--- src/rtl/glitc_realign_pkg.sv ---
// glitc_realign_pkg: shared state encoding, default constants and clog2 helper
package glitc_realign_pkg;
   typedef enum logic [2:0] {ST_IDLE, ST_SETTLE, ST_COMPARE, ST_SLIP, ST_NEXT, ST_DONE} state_e;
   localparam logic [7:0] TRAIN_DEF = 8'hA5;
   localparam int SETTLE_DEF = 8;
   localparam int MATCH_DEF = 16;
   function automatic int clog2(input int v);
      int r = 0;
      for (int i = 0; i < 31; i++) if ((1 << i) < v) r = i + 1;
      return r;
   endfunction
endpackage

--- src/rtl/glitc_chan_mux.sv ---
// glitc_chan_mux: registers the selected channel word; match_o flags it equals TRAIN
//   user_clk_i/user_rst_i  clock, async active-high reset
//   data_i   NCH packed words     ch_i  channel select
//   match_o  registered word == TRAIN, one cycle behind ch_i/data_i
module glitc_chan_mux #(
   parameter int NCH = 4,
   parameter int WIDTH = 8,
   parameter int CW = 2,
   parameter logic [WIDTH-1:0] TRAIN = '0
) (
   input  logic                   user_clk_i,
   input  logic                   user_rst_i,
   input  logic [NCH*WIDTH-1:0]   data_i,
   input  logic [CW-1:0]          ch_i,
   output logic                   match_o
);
   logic [WIDTH-1:0] word_q;
   always_ff @(posedge user_clk_i or posedge user_rst_i)
      if (user_rst_i) word_q <= '0;
      else word_q <= data_i[ch_i*WIDTH +: WIDTH];
   assign match_o = word_q == TRAIN;
endmodule

--- src/rtl/glitc_realign_sequencer.sv ---
// glitc_realign_sequencer: steps each channel's ISERDES bitslip until TRAIN is seen MATCH times in a row
//   user_clk_i/user_rst_i  clock, async active-high reset
//   realign_i    one-cycle start request       data_i       NCH words, channel n at [n*WIDTH +: WIDTH]
//   bitslip_o    one-cycle slip per channel    realigned_o  one-cycle completion pulse
//   busy_o       sequence running              locked_o     per-channel lock of last sequence
//   fail_o       some channel failed in last sequence
//   GLITC_REALIGN_ERRCNT_EN adds err_clear_i and err_count_o, a saturating IDLE-time mismatch counter
module glitc_realign_sequencer
   import glitc_realign_pkg::*;
#(
   parameter int NCH = 4,
   parameter int WIDTH = 8,
   parameter logic [WIDTH-1:0] TRAIN = WIDTH'(TRAIN_DEF),
   parameter int SETTLE = SETTLE_DEF,
   parameter int MATCH = MATCH_DEF
) (
   input  logic                   user_clk_i,
   input  logic                   user_rst_i,
`ifdef GLITC_REALIGN_ERRCNT_EN
   input  logic                   err_clear_i,
   output logic [15:0]            err_count_o,
`endif
   input  logic                   realign_i,
   input  logic [NCH*WIDTH-1:0]   data_i,
   output logic [NCH-1:0]         bitslip_o,
   output logic                   realigned_o,
   output logic                   busy_o,
   output logic [NCH-1:0]         locked_o,
   output logic                   fail_o
);
   localparam int CW = clog2(NCH) > 0 ? clog2(NCH) : 1;
   localparam int SW = clog2(WIDTH) > 0 ? clog2(WIDTH) : 1;
   state_e state_q;
   logic [CW-1:0] ch_q;
   logic [SW-1:0] slips_q;
   logic [7:0] scnt_q, mcnt_q;
   logic match;
   glitc_chan_mux #(.NCH(NCH), .WIDTH(WIDTH), .CW(CW), .TRAIN(TRAIN)) u_mux (
      .user_clk_i(user_clk_i),
      .user_rst_i(user_rst_i),
      .data_i(data_i),
      .ch_i(ch_q),
      .match_o(match)
   );
   // ch_q is stable through SETTLE (>= 1 cycle), which hides the mux register latency
   always_ff @(posedge user_clk_i or posedge user_rst_i)
      if (user_rst_i) begin
         state_q <= ST_IDLE;
         ch_q <= '0;
         slips_q <= '0;
         scnt_q <= '0;
         mcnt_q <= '0;
         bitslip_o <= '0;
         realigned_o <= 1'b0;
         busy_o <= 1'b0;
         locked_o <= '0;
         fail_o <= 1'b0;
      end else begin
         bitslip_o <= '0;
         realigned_o <= 1'b0;
         case (state_q)
            ST_IDLE: if (realign_i) begin
               locked_o <= '0;
               fail_o <= 1'b0;
               ch_q <= '0;
               slips_q <= '0;
               scnt_q <= '0;
               busy_o <= 1'b1;
               state_q <= ST_SETTLE;
            end
            ST_SETTLE: if (scnt_q == 8'(SETTLE - 1)) begin
               scnt_q <= '0;
               mcnt_q <= '0;
               state_q <= ST_COMPARE;
            end else scnt_q <= scnt_q + 8'd1;
            ST_COMPARE: if (match) begin
               if (mcnt_q == 8'(MATCH - 1)) begin
                  locked_o[ch_q] <= 1'b1;
                  state_q <= ST_NEXT;
               end else mcnt_q <= mcnt_q + 8'd1;
            end else if (slips_q == SW'(WIDTH - 1)) begin
               fail_o <= 1'b1;
               state_q <= ST_NEXT;
            end else begin
               bitslip_o[ch_q] <= 1'b1;
               state_q <= ST_SLIP;
            end
            ST_SLIP: begin
               slips_q <= slips_q + 1'b1;
               state_q <= ST_SETTLE;
            end
            ST_NEXT: if (ch_q == CW'(NCH - 1)) begin
               busy_o <= 1'b0;
               realigned_o <= 1'b1;
               state_q <= ST_DONE;
            end else begin
               ch_q <= ch_q + 1'b1;
               slips_q <= '0;
               state_q <= ST_SETTLE;
            end
            default: state_q <= ST_IDLE;
         endcase
      end
`ifdef GLITC_REALIGN_ERRCNT_EN
   logic any_err;
   always_comb begin
      any_err = 1'b0;
      for (int n = 0; n < NCH; n++) any_err = any_err | (data_i[n*WIDTH +: WIDTH] != TRAIN);
   end
   always_ff @(posedge user_clk_i or posedge user_rst_i)
      if (user_rst_i) err_count_o <= '0;
      else if (err_clear_i || (state_q == ST_IDLE && realign_i)) err_count_o <= '0;
      else if (state_q == ST_IDLE && !fail_o && &locked_o && any_err && !(&err_count_o)) err_count_o <= err_count_o + 16'd1;
`endif
endmodule

--- config.mk ---
export PLATFORM = ihp-sg13g2
export DESIGN_NAME = glitc_realign_sequencer
export DESIGN_NICKNAME = d
export VERILOG_FILES = /design/src/rtl/glitc_realign_pkg.sv /design/src/rtl/glitc_chan_mux.sv /design/src/rtl/glitc_realign_sequencer.sv
export SDC_FILE = /design/constraint.sdc
export NUM_CORES = 1
export LEC_CHECK = 0
export BUFFER_PORTS_ARGS = -buffer_cell sg13g2_buf_2
export CAP_MARGIN = 25
export CORE_AREA = 17 17 103 106
export DETAILED_ROUTE_END_ITERATION = 7
export DIE_AREA = 0 0 120 123
export PLACE_DENSITY = 0.86
export SKIP_CTS_REPAIR_TIMING = 1
export SLEW_MARGIN = 0
export SYNTH_ARGS = -nofsm -noshare
export SYNTH_HDL_FRONTEND = slang
export SYNTH_SLANG_ARGS = --single-unit
--- constraint.sdc ---
create_clock -name user_clk_i -period 3.35 [get_ports user_clk_i]
set_clock_uncertainty 0.15 [all_clocks]
set_input_delay 0.1675 -clock user_clk_i [delete_from_list [all_inputs] [get_ports user_clk_i]]
set_output_delay 0.1675 -clock user_clk_i [all_outputs]
set_load 0.02 [all_outputs]
==> results of run 1 <==
==> state kept, by name, summed over array words and instances, names as in the netlist, 2 cells and up <==
register,flops
mcnt_q,8
ch_q,2
state_q,3
bitslip_o,4
scnt_q,8
u_mux.word_q,8
slips_q,3
locked_o,4
==> worst reg2reg max path, delay by kind of cell (launching register included) <==
family / cells / stage delay, ns
DFF: 1 / 0.17
and+or+nand+nor: 3 / 0.90
AOI/OAI and AO/OA: 2 / 0.23
==> layer usage <==
metal	part of all wire, %	GRT usage (%)	vias up
Metal2	60	19.40	804
Metal4	2.6	0	0
Metal1	-	-	929
Metal5	0	0	-
Metal3	37	8.585	38
==> power by group <==
group	switching, W	internal, W
clock network	0.000114	0.000103
registers	0.000000802	0.000681
logic	0.0000116	0.0000161
total	0.000126	0.000801
==> cells in the final DEF, fill, tap and decap left out, drive strengths merged, types with 10 or more instances in the layout <==
| cell | instances |
|---|---|
| a22oi | 10 |
| o21ai | 23 |
| dfrbpq | 43 |
| nand2 | 15 |
| buf | 67 |
| nor2b | 11 |
| inv | 22 |
| nor2 | 16 |
| a21oi | 11 |
==> cell type report <==
class	count	area, um2
fillers	376	2878
flip-flops and latches	43	2107
multi-input cells	145	1691
repair buffers	58	502.6
clock buffers	9	130.6
inverters	17	92.53
clock inverters	5	27.22
==> worst max-delay path by stage <==
stage	to	startpoint	cells past startpoint	slack (ns)
floorplan	bitslip_o[0]$_DFF_PP0_	user_rst_i	1	2.07
global placement	mcnt_q[2]$_DFFE_PP0P_	u_mux.word_q[7]$_DFF_PP0_	5	1.93
detailed placement	mcnt_q[2]$_DFFE_PP0P_	u_mux.word_q[7]$_DFF_PP0_	5	1.84
CTS	mcnt_q[2]$_DFFE_PP0P_	u_mux.word_q[7]$_DFF_PP0_	5	1.81
global route	mcnt_q[2]$_DFFE_PP0P_	u_mux.word_q[7]$_DFF_PP0_	5	1.67
finish	mcnt_q[2]$_DFFE_PP0P_	u_mux.word_q[7]$_DFF_PP0_	5	1.78
==> cell usage after synthesis (all sizes together) <==
cell type	n	share of area (%)
nand3b	1	0.32
inv	17	2.3
nand2b	3	0.83
a22oi	10	2.7
a21o	4	1.3
nor4	6	2.5
nand4	8	2.2
buf	7	1.7
mux2	7	3.3
nor2b	11	2.7
nor3	3	0.69
and4	2	0.73
o21ai	23	5.3
or2	3	0.69
nand3	6	1.4
nor2	16	3.0
a21oi	11	2.5
and2	5	1.2
nand2	15	2.8
mux4	8	7.7
dfrbpq	43	53
and3	3	0.96
==> logic make-up after synthesis <==
kind of cell / after synthesis / synth area share, %
mux: 15 / 10.96
simple gates: 82 / 19.95
flops: 43 / 53.24
compound gates: 48 / 11.82
buf+inv: 24 / 4.035
==> per-stage QoR <==
step,worst slack (ns),cell area [um2]
5_1_grt,1.673,4551
4_1_cts,1.808,4551
2_1_floorplan,2.075,3957
3_3_place_gp,1.927,4393
6_report,1.776,4551
3_5_place_dp,1.840,4393
==> results, run 1 <==
- The core footprint is 7428 um2.
- Walking the worst path, the cells encountered are nor2b_1, nand4_1, nor3_1, a21oi_1, a21oi_1.
- The setup TNS is 0 ns.
- The path with the worst hold slack has its endpoint at u_mux.word_q[6]$_DFF_PP0_.
- A synthesized cell averages 18.67 um2.
- The average wire per standard cell is 25.03 um.
- The netlist uses 30 different library cells.
- The normalized max-slew margin is 82.71%.
- The count of unresolved DRC violations after routing is 0.
- The part of the cycle the worst path needs is 46.99%.
- The global-route congestion overflow total is 0.
- The diode insertion count for antenna repair is 0.
- The insertion delay of the later-clocked pin in the worst-skew pair is 0.23 ns.
- Counting instances, the worst hold path has a depth of 2.
- The routed design uses 182 um of Metal4 wire.
- The clock net in this run drives a total of 43 sinks.
- The worst hold path belongs to the class in -> reg.
- The smallest clock period supported by the final layout is computed as 1.574 ns.
- For the worst setup path, the data arrival time is 1.52 ns.
- Setup repair after global routing left no endpoint under its margin.
- In the routed layout, each cell is associated on average with a via count of 6.394.
- The power density of the placed cells is 203.7 nW/um2.
- The total die area is 14760 um2.
- In this run the clock root is driven by a buf_4.
- STA classifies the critical path endpoint as a register.
- For the pin with the worst max-slew slack, the measured transition is 0.4336 ns.
- The global-route usage over all layers is 6.717%.
- In this run the most critical hold path is launched from data_i[22].
- The Metal2 routed wirelength after detailed routing is 4186 um.
- Setup violations remaining at the end of the flow were counted as 0.
- The timing-limited maximum frequency is 635.2 MHz.
- The final weighted congestion in routability-driven placement is 0.4507.
- For the worst setup path, the data required time is 3.30 ns.
- The routed design uses 2565 um of Metal3 wire.
- The critical path is of the reg -> reg type.
- The smallest hold slack is 0.04427 ns.
- The run finished with clean final reports.
- The number of buffers inserted by port buffering is 45.
- The maximum vdd ir drop is 823.3 uV.
- The cell occurring most often along the worst timing path is a21oi_1.
- Counting tap cells, the placed design contains a total of 263 instances.
- After detailed routing, the total wire length is 6934 um.
- 46 I/O pins were placed.
- Entering global routing, the biggest net connects 9 pins.
- In this run, the number of DRC markers left after iteration 0 of detailed routing was 102.
- The initial antenna violation count is 0.
- The part of the Yosys area used for sequential elements is 53.24%.
- Together, buffers and inverters on the worst path number 0.
- TritonCTS created 9 clock buffers.
- The final number of hold-violating endpoints is 0.
- The number of max-cap violations is 0.
- For this design the static power due to leakage is 205.4 nW.
- The count of nets left with antenna violations once routing finished came out at 0.
- The layout cell share with drive strength beyond 1 is 22.74%.
- The wire length of the first global-routing pass is 11070 um.
- The routed layout has 1771 vias.
- The endpoint identified for the worst register-to-register timing path is mcnt_q[2]$_DFFE_PP0P_.
- The cell family with the largest share of critical-path delay is simple AND/OR/NAND/NOR gates.
- At the end of the flow the core is filled with cells to 61.26%.
- When the netlist entered floorplanning its net count stood at 247.
- Measured in cells, the most critical reg-to-reg path has a length of 5.
- The critical path's largest stage delay is 0.41 ns.
- The setup check on the worst reg-to-reg path leaves a slack of 1.78 ns.
- The horizontal extent of the die is 120 um.
- The clock transition at the registers of the reported paths is 0.04 ns.
- The iteration count of the initial detailed-routing pass is 4.
- In this run the worst path has a maximum fanout of 8.
- On the critical path, the stage with the largest delay is an instance of nor3_1.
- The finished layout holds 277 standard cells, fillers aside.
- Compared with the post-synthesis result, the final layout area differs by 14.99%.
- Total power for the finished layout comes to 0.0009269 W.
- Once detailed placement completed, the half-perimeter wirelength came to 5398 um.
- The initial utilization of the core area, before any placement, comes to 53.27%.
- The via count of the first global-routing pass is 1744.
- The standard-cell row count is 23.
- The number of well-tap cells placed is 0.
- The maximum level of the CTS H-tree is 3.
- The final layout contains 309 nets.
- The nature of the critical path startpoint is a register.
- The synthesis-stage register bit count is 43.
- The final max-slew violation count was 0.
- The worst register-to-register path begins at u_mux.word_q[7]$_DFF_PP0_.
- The CTS tree is built.
- The max-fanout violation count is 0.
- The maximum clock path buffer count is 2.
- The mapped netlist covers 3957 um2.
- The chip height is 123 um.
- The count of mapped cells out of synthesis is 212.
- The yosys synthesis warning count is 1.
No activity file was read; power rests on OpenSTA's default activity.
==> run 2, diff against run 1 <==
--- a/config.mk
+++ b/config.mk
@@ -7,10 +7,10 @@
 export LEC_CHECK = 0
 export BUFFER_PORTS_ARGS = -buffer_cell sg13g2_buf_2
 export CAP_MARGIN = 25
-export CORE_AREA = 17 17 103 106
+export CORE_AREA = 17 17 144 84
 export DETAILED_ROUTE_END_ITERATION = 7
-export DIE_AREA = 0 0 120 123
-export PLACE_DENSITY = 0.86
+export DIE_AREA = 0 0 161 101
+export PLACE_DENSITY = 0.83
 export SKIP_CTS_REPAIR_TIMING = 1
 export SLEW_MARGIN = 0
 export SYNTH_ARGS = -nofsm -noshare
==> constraint.sdc (replaced) <==
create_clock -name user_clk_i -period 1.4 [get_ports user_clk_i]
set_clock_uncertainty 0.15 [all_clocks]
set_input_delay 0.07 -clock user_clk_i [delete_from_list [all_inputs] [get_ports user_clk_i]]
set_output_delay 0.07 -clock user_clk_i [all_outputs]
set_load 0.02 [all_outputs]
==> run 2 against run 1 <==
  * Design area increased by 14%
  * Die area grew 10%
  * Fmax up 16%
  * Largest cell class unchanged
==> results, run 2 (synthesized netlist as in run 1, its figures left out) <==
- The setup TNS is 0 ns (unchanged).
- In the final layout, the registers with the most flip-flops are mcnt_q: 8 flops, scnt_q: 8 flops, u_mux.word_q: 8 flops.
- The via count of the first global-routing pass is 1953 (+12%).
- The nature of the critical path startpoint is a register.
- The maximum clock path buffer count is 2 (unchanged).
- The average wire per standard cell is 28.58 um (+14%).
- The arrival time of data at the critical path endpoint is 1.32 ns (-0.20 ns).
- The leading cell type in the layout, fill and taps excluded is buf_2.
- The number of fillers in the final layout is 386 (+2.7%).
- The number of I/O pins is 46 (unchanged).
- Clock tree synthesis selected as its root buffer the cell buf_4.
- The number of nets in the layout came to 357 (+16%).
- The clock transition at the registers of the reported paths came to 0.05 ns (about the same).
- The maximum level of the CTS H-tree is 3 (unchanged).
- The final-report setup violation count is 0 (unchanged).
- The initial standard-cell utilization of the core was 48.60% (-4.7 points).
- The global-route usage over all layers is 6.696% (-0.020 points).
- TritonCTS built the clock tree.
- The filler-free cell count of the finished design is 325 (+17%).
- The initial antenna violation count came to 0 (unchanged).
- The area growth from synthesis to layout is 31.13%.
- The standard-cell row count is 17 (-26%).
- The reg-to-reg critical path endpoint is mcnt_q[6]$_DFFE_PP0P_.
- The chip height came to 101 um (-18%).
- The part of the cycle the worst path needs is 96.70% (+50 points).
- The global-route congestion overflow total was 0 (unchanged).
- The maximum fanout encountered on the critical timing path is 6 (-2).
- The maximum number of pins on one net before global-route repair came to 9 (unchanged).
- The flow ran to the end, and the final reports show no timing, DRC or antenna violations.
- The type of destination of the critical path is a register.
- The total clock buffers created by CTS is 9 (unchanged).
- The via count of the routed design was 2071 (+17%).
- The number of buffers inserted by port buffering is 45 (unchanged).
- The min-delay analysis places its worst path in the category in -> async.
- The diode insertion count for antenna repair is 0 (unchanged).
- In this run the critical register-to-register path is launched from mcnt_q[2]$_DFFE_PP0P_.
- The layout cell share with drive strength beyond 1 is 22.15% (-0.59 points).
- The max-fanout violation count is 0 (unchanged).
- The final weighted congestion in routability-driven placement came to 0.4455 (-1.2%).
- The number of placed instances, taps included is 278 (+5.7%).
- The area of all placed cells without fillers is 5189 um2 (+14%).
- The power density of the placed cells is 440.3 nW/um2 (+120%).
- The post-route core utilization is 63.73% (+2.5 points).
- The total die area came to 16260 um2 (+10%).
- The instance area at placement is 4509 um2 (+2.6%).
- The core footprint was 8143 um2 (+9.6%).
- The worst reg2reg path depth is 6 (+1).
- The number of well-tap cells placed is 0 (unchanged).
- The count of unresolved DRC violations after routing came to 0 (unchanged).
- The measured slew at the worst slew-check pin was 0.3143 ns (-0.1193 ns).
- The timing-limited maximum frequency was 738.7 MHz (+16%).
- The number of sinks driven by the clock tree is 43 (unchanged).
- The via density per instance is 6.372 (-0.33%).
- The endpoint required time on the critical path is 1.36 ns (-1.94 ns).
- The count of routing violations after the opening detailed-route iteration was 202 (+98%).
- The final max-slew violation count is 0 (unchanged).
- The number of max-cap violations came to 0 (unchanged).
- The overall power after layout is 0.002285 W (+150%).
- The final number of hold-violating endpoints is 0 (unchanged).
- The wire length of the first global-routing pass is 12580 um (+14%).
- The remaining antenna violation count is 0 (unchanged).
- The register-to-register setup slack came to 0.05 ns (-1.73 ns).
- The leakage power summed over all cells is 223.0 nW (+8.6%).
- In this run the worst setup path terminates at mcnt_q[6]$_DFFE_PP0P_.
- The time the worst path needs with I/O delays and setup is 1.354 ns (-0.2205 ns).
- The type of the setup path with the least slack is reg -> reg.
- The insertion delay of the later-clocked pin in the worst-skew pair came to 0.23 ns (about the same).
- The horizontal extent of the die was 161 um (+34%).
- The HPWL after detailed placement came to 6191 um (+15%).
- The iteration count of the initial detailed-routing pass is 4 (unchanged).
- The total length of routed wires came to 9288 um (+34%).
- The critical path starts at mcnt_q[2]$_DFFE_PP0P_.
- The maximum vdd ir drop is 6154 uV (+650%).
- In the layout the commonest cells are 51 x buf_2, 42 x dfrbpq_1, 29 x dlygate4sd3_1.
- The normalized max-slew margin came to 87.47% (+4.8 points).
[run 2: cell count changes in the layout (fill, tap and decap cells not counted), sizes merged]
cell and delta:
buf +19, dlygate4sd3 +29
[run 2: power by group]
part | internal [W] | switching (W) | total, W
Clock | 0.000247 | 0.000280 | 0.000527
Sequential | 0.00163 | 0.00000223 | 0.00163
Combinational | 0.0000836 | 0.0000419 | 0.000126
Total | 0.00196 | 0.000324 | 0.00229
[run 2: metrics by stage]
step	setup slack (ns)	hold WS (ns)
final	0.04623	0.1303
after global routing	-0.02283	0.1397
after CTS	-0.03121	-0.07150
after detailed placement	0.005527	0.1285
after global placement	0.04024	0.1233
after floorplan	0.2191	0.07072
[run 2: cell type report]
class,count,area (um2),area share (%)
repair buffers,106,1132,21.82
multi-input cells,145,1698,32.73
clock inverters,5,27.22,0.5245
clock buffers,9,130.6,2.517
flip-flops and latches,43,2108,40.63
inverters,17,92.53,1.783
[run 2: worst min path at each step]
| stage | cells past startpoint | start | slack [ns] | end |
|---|---|---|---|---|
| 2_1_floorplan | 2 | realign_i | 0.07 | state_q[0]$_DFFE_PP0P_ |
| 3_3_place_gp | 2 | locked_o[3]$_DFFE_PP0P_ | 0.12 | locked_o[3]$_DFFE_PP0P_ |
| 3_5_place_dp | 2 | locked_o[0]$_DFFE_PP0P_ | 0.13 | locked_o[0]$_DFFE_PP0P_ |
| 4_1_cts | 2 | data_i[17] | -0.07 | u_mux.word_q[1]$_DFF_PP0_ |
| 5_1_grt | 3 | user_rst_i | 0.14 | ch_q[1]$_DFFE_PP0P_ |
| 6_report | 3 | user_rst_i | 0.13 | ch_q[1]$_DFFE_PP0P_ |
[run 2: metal layers]
metal   up-vias  wire length [um]  track usage, %
Metal2      954              4817           15.86
Metal4        0               546         0.05517
Metal3       94              3924           11.36
Metal5        -                 0               0
Metal1     1023                 -               -
[run 2: critical path: stages, from the launching register on]
cell      delay (ns)
dfrbpq_1        0.24
nand4_1         0.18
nor4_2          0.19
buf_1           0.15
and3_1          0.14
o21ai_1         0.06
mux2_1          0.13
